$ cat config.mk
export PLATFORM = asap7
export DESIGN_NAME = serial_paralelo_rx
export DESIGN_NICKNAME = d
export VERILOG_FILES = /design/src/rtl/phy_pkg.sv /design/src/rtl/com_detector.sv /design/src/rtl/serial_paralelo_rx.sv
export SDC_FILE = /design/constraint.sdc
export NUM_CORES = 1
export LEC_CHECK = 0
export BUFFER_PORTS_ARGS = -buffer_cell BUFx2_ASAP7_75t_R
export CORE_MARGIN = 1.5
export CORE_UTILIZATION = 40
export CORNER = WC
export DETAILED_ROUTE_END_ITERATION = 16
export PLACE_DENSITY = 0.56
export SLEW_MARGIN = 20
export SYNTH_ARGS = -nofsm -noshare
export SYNTH_HDL_FRONTEND = slang
export SYNTH_SLANG_ARGS = --single-unit
$ cat constraint.sdc
# times in ps, capacitances in fF
create_clock -name clk32f -period 450 [get_ports clk32f]
set_input_delay 45 -clock clk32f [delete_from_list [all_inputs] [get_ports clk32f]]
set_output_delay 45 -clock clk32f [all_outputs]
set_load 0.5 [all_outputs]
$ cat src/rtl/phy_pkg.sv
// Shared phy definitions: comma symbol, lane word width and receiver alignment states.
package phy_pkg;

    localparam logic [7:0] COM_SYMBOL = 8'hBC;
    localparam int         WORD_W     = 9;

    typedef enum logic [1:0] {
        SEARCH = 2'd0,
        ALIGN  = 2'd1,
        ACTIVE = 2'd2
    } rx_state_t;

endpackage

$ cat src/rtl/com_detector.sv
// Forms the 8-bit window ending at the current serial bit and flags the COM symbol.
module com_detector
    import phy_pkg::*;
(
    input  logic [6:0] sr_low,
    input  logic       data_in,
    output logic [7:0] w,
    output logic       is_com
);

    assign w      = {sr_low, data_in};
    assign is_com = (w == COM_SYMBOL);

endmodule

$ cat src/rtl/serial_paralelo_rx.sv
// Serial-to-parallel receiver: aligns on COM, locks after LOCK_COUNT aligned COMs, emits {valid, byte}.
// Optional feature: define IDLE_COUNT_EN to add the saturating idle_count output.
module serial_paralelo_rx
    import phy_pkg::*;
#(
    parameter int LOCK_COUNT = 4
)
(
    input  logic              clk32f,
    input  logic              reset,
    input  logic              data_in,
    output logic [WORD_W-1:0] paralelo_out,
    output logic              byte_strobe,
    output logic              active
`ifdef IDLE_COUNT_EN
    ,
    output logic [7:0]        idle_count
`endif
);

    rx_state_t  state_reg;
    rx_state_t  state_next;
    // Only the low 7 history bits are ever read; the window supplies the 8th.
    logic [6:0] sr_reg;
    logic [2:0] bitcnt_reg;
    logic [3:0] comcnt_reg;
    logic [7:0] w;
    logic       is_com;
    logic       boundary;
    logic       lock_hit;

    com_detector u_com_detector (
        .sr_low  (sr_reg),
        .data_in (data_in),
        .w       (w),
        .is_com  (is_com)
    );

    assign boundary = (bitcnt_reg == 3'd7);
    assign lock_hit = (comcnt_reg == 4'(LOCK_COUNT - 1));

    always_comb begin
        state_next = state_reg;
        case (state_reg)
            SEARCH: begin
                if (is_com) state_next = ALIGN;
            end
            ALIGN: begin
                if (boundary) begin
                    if (!is_com)       state_next = SEARCH;
                    else if (lock_hit) state_next = ACTIVE;
                end
            end
            ACTIVE:  state_next = ACTIVE;
            default: state_next = SEARCH;
        endcase
    end

    always_ff @(posedge clk32f or negedge reset) begin
        if (!reset) state_reg <= SEARCH;
        else        state_reg <= state_next;
    end

    always_ff @(posedge clk32f or negedge reset) begin
        if (!reset) begin
            sr_reg       <= '0;
            bitcnt_reg   <= '0;
            comcnt_reg   <= '0;
            paralelo_out <= '0;
            byte_strobe  <= 1'b0;
            active       <= 1'b0;
        end else begin
            sr_reg      <= w[6:0];
            byte_strobe <= 1'b0;
            case (state_reg)
                SEARCH: begin
                    if (is_com) begin
                        bitcnt_reg <= 3'd0;
                        comcnt_reg <= 4'd1;
                    end
                end
                ALIGN: begin
                    bitcnt_reg <= bitcnt_reg + 3'd1;
                    if (boundary) begin
                        if (!is_com)       comcnt_reg <= 4'd0;
                        else if (lock_hit) active     <= 1'b1;
                        else               comcnt_reg <= comcnt_reg + 4'd1;
                    end
                end
                ACTIVE: begin
                    bitcnt_reg <= bitcnt_reg + 3'd1;
                    if (boundary) begin
                        // Idle COMs go out as an invalid all-zero word.
                        paralelo_out <= is_com ? '0 : {1'b1, w};
                        byte_strobe  <= 1'b1;
                    end
                end
                default: ;
            endcase
        end
    end

`ifdef IDLE_COUNT_EN
    always_ff @(posedge clk32f or negedge reset) begin
        if (!reset) begin
            idle_count <= '0;
        end else if (state_reg == ACTIVE && boundary && is_com && idle_count != 8'hFF) begin
            idle_count <= idle_count + 8'd1;
        end
    end
`endif

endmodule

Word-level counts from Yosys, hierarchy flattened
Index checks and enable logic that the tools add are counted.

Register bits: 27. Input port bits: 3. Output and inout port bits: 11. Word-level logic and storage cells: 42.

Add/sub/neg operators: 2. Equality and inequality tests: 9. Mux-type cells: 15. Reduce and logical (&&, ||, !) cells: 9.

Operator list (count): 2-to-1 mux 4 bit (4); 2-to-1 mux 9 bit (1); equality test 8 bit (second input constant) (1); 2-to-1 mux 2 bit (4); case mux 4 bit (2 select lines) (1); AND reduction 4 bit (2); inequality test 3 bit (second input constant) (2); case mux 2 bit (3 select lines) (1); case mux 3 bit (2 select lines) (1); adder 4 x 1 -> 4 bit (second input constant) (1); equality test 4 x 2 -> 1 bit (second input constant) (1); inequality test 2 bit (second input constant) (2); AND reduction 2 bit (2); nonzero test 2 bit (2); adder 3 x 1 -> 3 bit (second input constant) (1); equality test 3 bit (second input constant) (1); 2-to-1 mux 3 bit (1); AND reduction 3 bit (1); equality test 2 x 1 -> 1 bit (second input constant) (1); equality test 2 bit (second input constant) (1); logical NOT 2 bit (1); 2-to-1 mux 1 bit (2); OR reduction 2 bit (1).

Logic depth before layout (Yosys ltp)
Gate-level depths: netlist (run 1).

Depth in word-level cells: 5. Depth in mapped cells: 6. Gate-level depth less buffers: 5.

By module
A second synthesis (run 1) with hierarchy kept.

Cell total of the unflattened synthesis: 139. Area total of the unflattened synthesis: 19.887 µm².

By module, submodules not included: serial_paralelo_rx (times used 1, cells an instance 126, area an instance 18.648 µm², sequential area each 10.235 µm²); com_detector (times used 1, cells an instance 13, area an instance 1.239 µm², sequential area each 0.000 µm²).

Worst setup path before layout (run 1)
Ideal clock, no wire load.

Path type: reg2reg. Start point: reg bitcnt_reg[0]. End point: reg paralelo_out[2]. Setup time: 40.7 ps. Arrival: 338.8 ps. Required time: 409.3 ps. Path slack: 70.6 ps. Stages on the path, launching flop included: 7. Period minus slack after synthesis: 379.4 ps. Cells stage by stage: DFFASRHQNx1 BUFx6f OR3x2 OR3x1 AO21x1 BUFx6f OAI22x1.

Cells in the longest elaborated chain, start to end: 2.

Ends and longest elaborated chain: from (decl) (RTL line serial_paralelo_rx.sv:25) `logic [2:0] bitcnt_reg;`; from (signal assigned) (RTL line serial_paralelo_rx.sv:83) `bitcnt_reg <= bitcnt_reg + 3'd1;`; from (signal assigned) (RTL line serial_paralelo_rx.sv:91) `bitcnt_reg <= bitcnt_reg + 3'd1;`; equality test 3 bit (RTL line serial_paralelo_rx.sv:39) `assign boundary = (bitcnt_reg == 3'd7);`; AND reduction 2 bit (no line); to (signal assigned) (RTL line serial_paralelo_rx.sv:94) `paralelo_out <= is_com ? '0 : {1'b1, w};`; to (decl) (RTL line serial_paralelo_rx.sv:12) `output logic [WORD_W-1:0] paralelo_out,`.

Every way passes these cells. A chain may end at the register's enable or synchronous reset.

Worst setup path after layout (run 1)
Start point: reg bitcnt_reg[2]. End point: reg paralelo_out[3].

The elaborated chain is that of the path after synthesis.

==> results.md, run 1 <==
- Synth unique cells: 28
- Crit end category: flop
- Hold Fails Final Rpt: 0
- DRC viols: 0
- Vias: about 1200
- Mapped Cells: between 100 and 150
- Post-synth top cells: DFFASRHQNx1, INVx1, NAND2x1
- Fillers: around 260
- Data required, critical path: about 500 ps
- Grt ovf: 0
- Max Clock Freq: 2494 MHz
- Reg2Reg Capture Point: paralelo_out[3]$_DFFE_PN0P_
- Final GP Congestion: roughly 0.5
- Family with the most delay on the worst path: simple AND/OR/NAND/NOR gates
- WL final: roughly 330 µm
- Post-route cell area: 23.21 µm²
- Top-Level Pins: 14
- Pre-antenna DRT Iters: 3
- Period Utilization, post-route: roughly nine tenths
- Max Slew Vio Count: 0
- Slew HR: 43.32%
- Worst VDD drop: 0.8458 mV
- Worst Skew: between 8 and 9 ps
- Area of the multi-input gates: between 7 and 8 µm²
- CTS resizes: 0
- Startpoint types: flop
- CP cell instances: OR3x2 -> OR3x1 -> AO21x1 -> OAI22x1
- Register area share after synthesis: a little over half
- Placed Area: roughly 23 µm²
- Maxcap violations: 0
- Synthesis Warnings: 1
- Final setup fails: 0
- Synth area leader: DFFASRHQNx1
- Asr flop ratio synth: 100.0%
- CP peak stage delay: 129 ps
- Post CTS Setup Buffer Count: 0
- Number of CTS-inserted buffers: 3
- M2 Usage GRT: ~9.1%
- Grt peak-use layer: M2
- # diodes: 0
- H-tree Lvls: 1
- Status: complete, no violations
- Top FF cell, synth: DFFASRHQNx1
- Simple-gate share of the synthesized area: 17.71%
- RSZ-0062 raised after global routing: no
- #FFs+latches synth: 27
- GR Util All Layers: ~4.3%
- Row count: 25
- Synthesized cell area: 19.51 µm²
- Post-route ant nets: 0
- Crit Reg-Reg Startpoint: bitcnt_reg[2]$_DFFE_PN0P_
- First-pass GRT wire length: 550 µm
- M3 GRT Util: a little under a tenth
- Min cycle time layout: roughly 400 ps
- Vias in the first global route: about 1200
- Clk sinks: 27
- DIE AREA: around 100 µm²
- Complex-gate fraction of the synthesized area: between 10% and 20%
- Clk buf depth: 2
- Worst reg-to-reg path cell count: 4
- Clk root buf: BUFx2
- Share of layout cells above drive strength 1: about a quarter
- CP Class: flop to flop
- Main area contributors after synthesis: DFFASRHQNx1, INVx1, NAND2x1
- Area Growth Syn to Fin: 18.98%
- PwrDens: approximately 3500 mW/mm²
- Share of the synthesized area in the top cell type: 52.47%
- Final Power: about 81 µW
- Register-to-Register Setup Slack: around 50 ps
- Area share of fa/ha/maj cells after synthesis: 0%
- Vias per cell: approximately 5.6
- Hold/Removal Path Class: input port to asynchronous set/reset pin
- I/O Buffers: 13
- Syn Area/Cell: 0.1501 µm²
- Worst path bufs/invs: 0
- Register area: around 10 µm²
- Static Leak: 0.2121 µW
- Post-DP HPWL: 256.6 µm
- Worst skew pair latency: about 75 ps
- Worst-Margin Slew: about 180 ps
- Sum Neg Setup Slack: 0 ps
- Cell with the most instances after synthesis: DFFASRHQNx1
- Max reg flops: 9
- Critical path data arrival time: around 440 ps
- Xor/xnor share of the synthesized area: 0%
- Total Nets Final: 178
- Crit-path max FO: 8
- Clock slew at reported path FFs: between 60 and 70 ps
- Hold WS: between 10 and 15 ps
- Slowest-stage cell, CP: DFFASRHQNx1
- Routed wire length per instance: 1.451 µm
- Core area: around 47 µm²
- CTS tree: built
- Largest net degree at the start of global routing: 28
- Hold buffer count at CTS: 3
- Die width: approximately 10 µm
- Iter 0 DRT Violations: 47
- Main combinational cell family by area after synthesis: compound AO/OA/AOI/OAI gates
- Routing usage on M4: between 1 and 1.5%
- Initial Utilization: between 40% and 50%
- Die Height: ~10 µm
metrics by stage:
stage | instances | setup slack (ps) | util [%]
final | 224 | 48.97 | 49.36
after global routing | 224 | 36.82 | 49.36
after CTS | 224 | 48.27 | 49.36
after detailed placement | 217 | 60.94 | 48.00
after global placement | 217 | 67.15 | 48.00
after floorplan | 156 | 70.57 | -
placed cells by master (no fill, tap or decap):
cell | netlist | routed
AOI211x1 | 1 | 1
OR3x2 | 1 | 1
AO32x1 | 1 | 1
AND3x1 | 2 | 2
AND2x2 | 2 | 2
NAND2x1 | 12 | 12
BUFx2 | 3 | 23
AO21x1 | 8 | 8
AND4x1 | 2 | 2
OR2x2 | 2 | 2
OR4x1 | 3 | 3
AO31x2 | 1 | 1
OAI22x1 | 5 | 5
OA21x2 | 3 | 3
BUFx10 | 0 | 1
OA211x2 | 6 | 6
TIEHIx1 | 1 | 27
INVx1 | 26 | 26
NOR2x1 | 2 | 2
OR3x1 | 8 | 8
OA22x2 | 1 | 1
INVx2 | 1 | 1
AOI21x1 | 3 | 3
OR5x1 | 2 | 2
DFFASRHQNx1 | 27 | 27
NOR3x1 | 1 | 1
OAI21x1 | 3 | 3
worst register-to-register path: stages (launching register included):
cell and delay (ps):
DFFASRHQNx1 129, OR3x2 81, OR3x1 60, AO21x1 68, OAI22x1 32
where the power goes:
| group | switching [µW] | total (µW) | internal, µW |
|---|---|---|---|
| logic | 3.96 | 6.28 | 2.18 |
| registers | 1.28 | 45.8 | 44.4 |
| clock network | 16.1 | 28.9 | 12.7 |
| total | 21.4 | 80.9 | 59.4 |
layout make-up:
type                    count  area share [%]
tie cells                  27           5.088
inverters                  27           5.151
multi-input cells          69           31.28
repair buffers             20           6.281
clock buffers               4           1.822
flip-flops and latches     27           44.10
well taps                  50           6.281
worst max path at each step:
stage	slack, ps	start	cells past startpoint	endpoint
finish	49	bitcnt_reg[2]$_DFFE_PN0P_	4	paralelo_out[3]$_DFFE_PN0P_
global route	37	bitcnt_reg[2]$_DFFE_PN0P_	4	paralelo_out[4]$_DFFE_PN0P_
CTS	48	bitcnt_reg[2]$_DFFE_PN0P_	4	paralelo_out[2]$_DFFE_PN0P_
detailed placement	61	bitcnt_reg[2]$_DFFE_PN0P_	4	paralelo_out[1]$_DFFE_PN0P_
global placement	67	bitcnt_reg[2]$_DFFE_PN0P_	4	paralelo_out[6]$_DFFE_PN0P_
floorplan	71	bitcnt_reg[0]$_DFFE_PN0P_	6	paralelo_out[2]$_DFFE_PN0P_
routing by layer:
layer | vias up | part of all wire, % | wire, µm
M5 | 0 | 1.5 | 5
M2 | 708 | 39 | 128
M1 | 492 | - | -
M6 | 0 | 0 | 0
M7 | - | 0 | 0
M4 | 10 | 5.2 | 17
M3 | 39 | 54 | 174
cell families (layout without fill, tap and decap cells):
family,after synthesis,count (layout)
and+or+nand+nor,37,37
buffers and inverters,33,51
AOI/OAI and AO/OA,32,32
DFF,27,27
other,1,27
Power figures use the tool's default switching activity.
==> run 2: changes to the inputs <==
Settings changed: CORE_ASPECT_RATIO from default to 0.6.
==> results.md, run 2 (synthesis results as in run 1) <==
- Status: complete, no violations (unchanged)
- Commonest non-fill, non-tap cells in the layout: DFFASRHQNx1, TIEHIx1, INVx1, BUFx2, NAND2x1 (unchanged)
- Max Slew Vio Count: 0 (unchanged)
- Number of CTS-inserted buffers: 3 (unchanged)
- CTS tree: built (unchanged)
- Max reg flops: 9 (unchanged)
- Min cycle time layout: 397.2 ps (was 401.0 ps)
- CP Class: flop to flop (unchanged)
- Grt ovf: 0 (unchanged)
- Sum Neg Setup Slack: 0 ps (unchanged)
- PwrDens: 3321 mW/mm² (was 3487 mW/mm²)
- Pre-antenna DRT Iters: 2 (was 3)
- Die Height: 8.409 µm (was 9.983 µm)
- WL final: 339 µm (was 325 µm)
- Routed wire length per instance: 1.607 µm (was 1.451 µm)
- DRC viols: 0 (unchanged)
- Row count: 19 (was 25)
- Vias: 1308 (was 1249)
- Maxcap violations: 0 (unchanged)
- # diodes: 0 (unchanged)
- Post-route ant nets: 0 (unchanged)
- Clk root buf: BUFx2 (unchanged)
- Data required, critical path: 496 ps (was 494 ps)
- Startpoint types: flop (unchanged)
- Clock power share: 30.7% (was 35.7%)
- Crit end category: flop (unchanged)
- Worst Skew: 7.948 ps (was 8.086 ps)
- Clock slew at reported path FFs: 69 ps (about the same)
- Total Nets Final: 177 (was 178)
- Top-Level Pins: 14 (unchanged)
- Worst VDD drop: 1.398 mV (was 0.8458 mV)
- Die width: 12.02 µm (was 9.983 µm)
- RSZ-0062 raised after global routing: no (unchanged)
- DIE AREA: 101.0 µm² (was 99.66 µm²)
- I/O Buffers: 13 (unchanged)
- Vias per cell: 6.199 (was 5.576)
- Sw Pwr: 21.34 µW (was 21.36 µW)
- Share of layout cells above drive strength 1: 23.12% (was 23.56%)
- Static Leak: 0.2066 µW (was 0.2121 µW)
- Vias in the first global route: 1208 (was 1185)
- Area Growth Syn to Fin: 16.14% (was 18.98%)
- Worst skew pair latency: 77 ps (was 75 ps)
- Period Utilization, post-route: 88.28% (was 89.12%)
- Critical path data arrival time: 443 ps (was 445 ps)
- Iter 0 DRT Violations: 40 (was 47)
- Worst-Margin Slew: 186.3 ps (was 181.4 ps)
- First-pass GRT wire length: 566 µm (was 550 µm)
- Clk sinks: 27 (unchanged)
- GR Util All Layers: 4.315% (was 4.254%)
- Final GP Congestion: 0.5118 (was 0.5010)
- Reg power frac: 61.0% (was 56.6%)
- Crit-path max FO: 8 (unchanged)
- Clk buf depth: 2 (unchanged)
- H-tree Lvls: 1 (unchanged)
- Hold Fails Final Rpt: 0 (unchanged)
- Net Sw Frac: 28.36% (was 26.39%)
- CTS resizes: 0 (unchanged)
- Hold/Removal Path Class: input port to asynchronous set/reset pin (unchanged)
- Final setup fails: 0 (unchanged)
- Largest net degree at the start of global routing: 28 (unchanged)
- Combinational power share: 8.3% (was 7.8%)
- Hold WS: 11.29 ps (about the same)
- Max Clock Freq: 2517 MHz (was 2494 MHz)
- Initial Utilization: 42.42% (was 41.49%)
- Post-DP HPWL: 251.4 µm (was 256.6 µm)
- P_int: 53.70 µW (was 59.36 µW)
- Core area: 45.99 µm² (was 47.02 µm²)
- Slew HR: 41.79% (was 43.32%)
run 2: layout make-up:
class,instances,area (µm²)
tap,38,1.108
tie,27,1.181
clock buffer,4,0.2916
timing repair buffer,19,1.385
inverter,27,1.196
multi-input combinational,69,7.261
sequential,27,10.24
fill,237,23.33
run 2: path summary, 6_finish.rpt:
path | from | end | slack (ps) | cells after the start
max reg2reg | bitcnt_reg[2]$_DFFE_PN0P_ | paralelo_out[3]$_DFFE_PN0P_ | 53 | 4
min in group clk32f | data_in | sr_reg[0]$_DFF_PN0_ | 13 | 3
min reg2reg | active$_DFFE_PN0P_ | active$_DFFE_PN0P_ | 81 | 1
max in group asynchronous | reset | paralelo_out[1]$_DFFE_PN0P_ | 391 | 2
max | bitcnt_reg[2]$_DFFE_PN0P_ | paralelo_out[3]$_DFFE_PN0P_ | 53 | 4
min | reset | comcnt_reg[3]$_DFFE_PN0P_ | 11 | 2
run 2: per-layer routing:
layer | GRT usage (%) | vias to the layer above | wire length (µm)
M7 | 0 | - | 0
M6 | 0 | 0 | 0
M5 | 0.8959 | 0 | 8
M4 | 1.695 | 9 | 24
M3 | 7.873 | 69 | 145
M2 | 10.58 | 740 | 161
M1 | - | 490 | -
run 2: timing repair:
item	CTS	global route
hold buffers	3	0
setup buffers	0	0
endpoints found under the hold margin	28	0
run 2: critical path: stages (launching register included):
cell and delay [ps]:
DFFASRHQNx1 126, OR3x2 82, OR3x1 59, AO21x1 68
OAI22x1 31
run 2: metrics by stage:
step / total power (µW) / utilization (%) / cells / worst slack [ps] / area (µm²)
after floorplan: 50.38 / - / 156 / 70.57 / 20.65
after global placement: 53.11 / 48.16 / 204 / 65.58 / 22.15
after detailed placement: 53.19 / 48.16 / 204 / 59.80 / 22.15
after CTS: 75.92 / 49.27 / 211 / 51.43 / 22.66
after global routing: 77.83 / 49.27 / 211 / 45.11 / 22.66
final: 75.25 / 49.27 / 211 / 52.76 / 22.66
run 2: power groups by stage:
| stage | Clock, µW | Sequential [µW] | Combinational (µW) |
|---|---|---|---|
| 4_1_cts | 23.7 | 45.9 | 6.29 |
| 5_1_grt | 25.0 | 46.0 | 6.82 |
| 6_report | 23.1 | 45.9 | 6.22 |
| 3_3_place_gp | 0 | 47.2 | 5.88 |
| 2_1_floorplan | 0 | 47.0 | 3.42 |
| 3_5_place_dp | 0 | 47.3 | 5.94 |
==> run 3: changes to the inputs <==
Settings changed: PLACE_DENSITY 0.56 to default.
==> results.md, run 3 (synthesis results as in run 1) <==
- RSZ-0062 raised after global routing: no (unchanged)
- Worst VDD drop: 1.285 mV (was 1.398 mV)
- Clk sinks: 27 (unchanged)
- Core area: 45.99 µm² (unchanged)
- Critical path data arrival time: 453 ps (was 443 ps)
- Grt peak-use layer: M2 (unchanged)
- M3 WL: 155 µm (was 145 µm)
- Share of layout cells above drive strength 1: 23.12% (unchanged)
- PwrDens: 3285 mW/mm² (was 3321 mW/mm²)
- GR Util All Layers: 4.380% (was 4.315%)
- Sum Neg Setup Slack: 0 ps (unchanged)
- Vias: 1286 (was 1308)
- Max Slew Vio Count: 0 (unchanged)
- Die Height: 8.409 µm (unchanged)
- Final setup fails: 0 (unchanged)
- Min cycle time layout: 398.3 ps (was 397.2 ps)
- DIE AREA: 101.0 µm² (unchanged)
- Clock power share: 30.1% (was 30.7%)
- Clk buf depth: 2 (unchanged)
- Commonest non-fill, non-tap cells in the layout: DFFASRHQNx1, TIEHIx1, INVx1, BUFx2, NAND2x1 (unchanged)
- Final cell count without fillers: 211 (unchanged)
- Worst Skew: 8.469 ps (was 7.948 ps)
- Top-Level Pins: 14 (unchanged)
- DRC viols: 0 (unchanged)
- Maxcap violations: 0 (unchanged)
- Status: complete, no violations (unchanged)
- Worst skew pair latency: 74 ps (was 77 ps)
- Max reg flops: 9 (unchanged)
- Startpoint types: flop (unchanged)
- Max Clock Freq: 2511 MHz (was 2517 MHz)
- Total Nets Final: 177 (unchanged)
- CTS tree: built (unchanged)
- Post-DP HPWL: 265.1 µm (was 251.4 µm)
- Hold Fails Final Rpt: 0 (unchanged)
- Post-route ant nets: 0 (unchanged)
- Area Growth Syn to Fin: 16.14% (unchanged)
- Slew HR: 43.75% (was 41.79%)
- Hold/Removal Path Class: input port to asynchronous set/reset pin (unchanged)
- P_int: 53.69 µW (was 53.70 µW)
- Worst-Margin Slew: 180.0 ps (was 186.3 ps)
- Combinational power share: 8.4% (was 8.3%)
- WL M4: 23 µm (was 24 µm)
- CP Class: flop to flop (unchanged)
- WL final: 344 µm (was 339 µm)
- Clk root buf: BUFx2 (unchanged)
- # diodes: 0 (unchanged)
- Crit-path max FO: 13 (was 8)
- Wl on M2: 155 µm (was 161 µm)
- I/O Buffers: 13 (unchanged)
- Row count: 19 (unchanged)
- Period Utilization, post-route: 88.50% (was 88.28%)
- M3 GRT Util: 8.063% (was 7.873%)
- M2 Usage GRT: 10.88% (was 10.58%)
- Static Leak: 0.2066 µW (unchanged)
- H-tree Lvls: 1 (unchanged)
- Routed wire length per instance: 1.630 µm (was 1.607 µm)
- Iter 0 DRT Violations: 33 (was 40)
- Clock slew at reported path FFs: 63 ps (was 69 ps)
- Crit end category: flop (unchanged)
- Data required, critical path: 505 ps (was 496 ps)
- Final GP Congestion: 0.5219 (was 0.5118)
- Placed Cells: 204 (unchanged)
- Die width: 12.02 µm (unchanged)
- Initial Utilization: 42.42% (unchanged)
- Routing usage on M4: 1.656% (was 1.695%)
- Grt ovf: 0 (unchanged)
- Area of the multi-input gates: 7.261 µm² (unchanged)
- Post CTS Setup Buffer Count: 0 (unchanged)
- Register area: 10.24 µm² (unchanged)
- Vias in the first global route: 1222 (was 1208)
- Sw Pwr: 20.53 µW (was 21.34 µW)
- Number of CTS-inserted buffers: 3 (unchanged)
- Net Sw Frac: 27.58% (was 28.36%)
- Reg power frac: 61.6% (was 61.0%)
- Fillers: 254 (was 237)
- First-pass GRT wire length: 581 µm (was 566 µm)
- Vias per cell: 6.095 (was 6.199)
- Largest net degree at the start of global routing: 28 (unchanged)
- Pre-antenna DRT Iters: 2 (unchanged)
[run 3: cell counts in the layout (fill, tap and decap cells not counted)]
Identical to the previous run, type by type.
[run 3: critical path: stages, from the launching register on]
cell and delay, ps:
DFFASRHQNx1 127, OR3x2 83, OR3x1 59, INVx2 57, OA21x2 52
[run 3: area by class of cell]
| type | instances | share of cell area (%) |
|---|---|---|
| Clock buffer | 4 | 1.287 |
| Tie cell | 27 | 5.212 |
| Sequential cell | 27 | 45.17 |
| Timing Repair Buffer | 19 | 6.113 |
| Inverter | 27 | 5.277 |
| Tap cell | 38 | 4.891 |
| Multi-Input combinational cell | 69 | 32.05 |
[run 3: path summary, 6_finish.rpt]
path | slack [ps] | startpoint | to | depth (start not counted)
worst max-delay path | 52 | bitcnt_reg[2]$_DFFE_PN0P_ | paralelo_out[6]$_DFFE_PN0P_ | 4
worst min-delay path | 11 | reset | bitcnt_reg[1]$_DFFE_PN0P_ | 2
worst max register to register | 52 | bitcnt_reg[2]$_DFFE_PN0P_ | paralelo_out[6]$_DFFE_PN0P_ | 4
worst min register to register | 79 | active$_DFFE_PN0P_ | active$_DFFE_PN0P_ | 1
max in group asynchronous | 392 | reset | paralelo_out[1]$_DFFE_PN0P_ | 2
min in group clk32f | 17 | data_in | sr_reg[0]$_DFF_PN0_ | 3
[run 3: what timing repair did]
action,in CTS,in global routing
endpoints found under the hold margin,28,0
resized for setup,0,0
hold buffers,3,0
[run 3: per-stage QoR]
step	worst slack (ps)	utilization, %	total power, µW	hold slack, ps	cell area [µm²]
6_report	51.74	49.27	74.42	10.61	22.66
5_1_grt	42.48	49.27	77.37	10.56	22.66
4_1_cts	52.27	49.27	75.29	12.30	22.66
3_5_place_dp	57.19	48.16	53.19	57.12	22.15
3_3_place_gp	66.19	48.16	53.11	56.26	22.15
2_1_floorplan	70.57	-	50.38	16.75	20.65
[run 3: power groups by stage]
stage,Sequential (µW),Clock [µW],Combinational (µW)
3_5_place_dp,47.2,0,5.97
3_3_place_gp,47.2,0,5.89
4_1_cts,45.9,23.1,6.29
6_report,45.8,22.4,6.22
5_1_grt,46.0,24.6,6.83
2_1_floorplan,47.0,0,3.42
[run 3: routing by layer]
metal / up-vias / part of all wire, %
M6: 0 / 0
M5: 0 / 2.6
M7: - / 0
M2: 719 / 45
M1: 490 / -
M3: 65 / 45
M4: 12 / 6.7
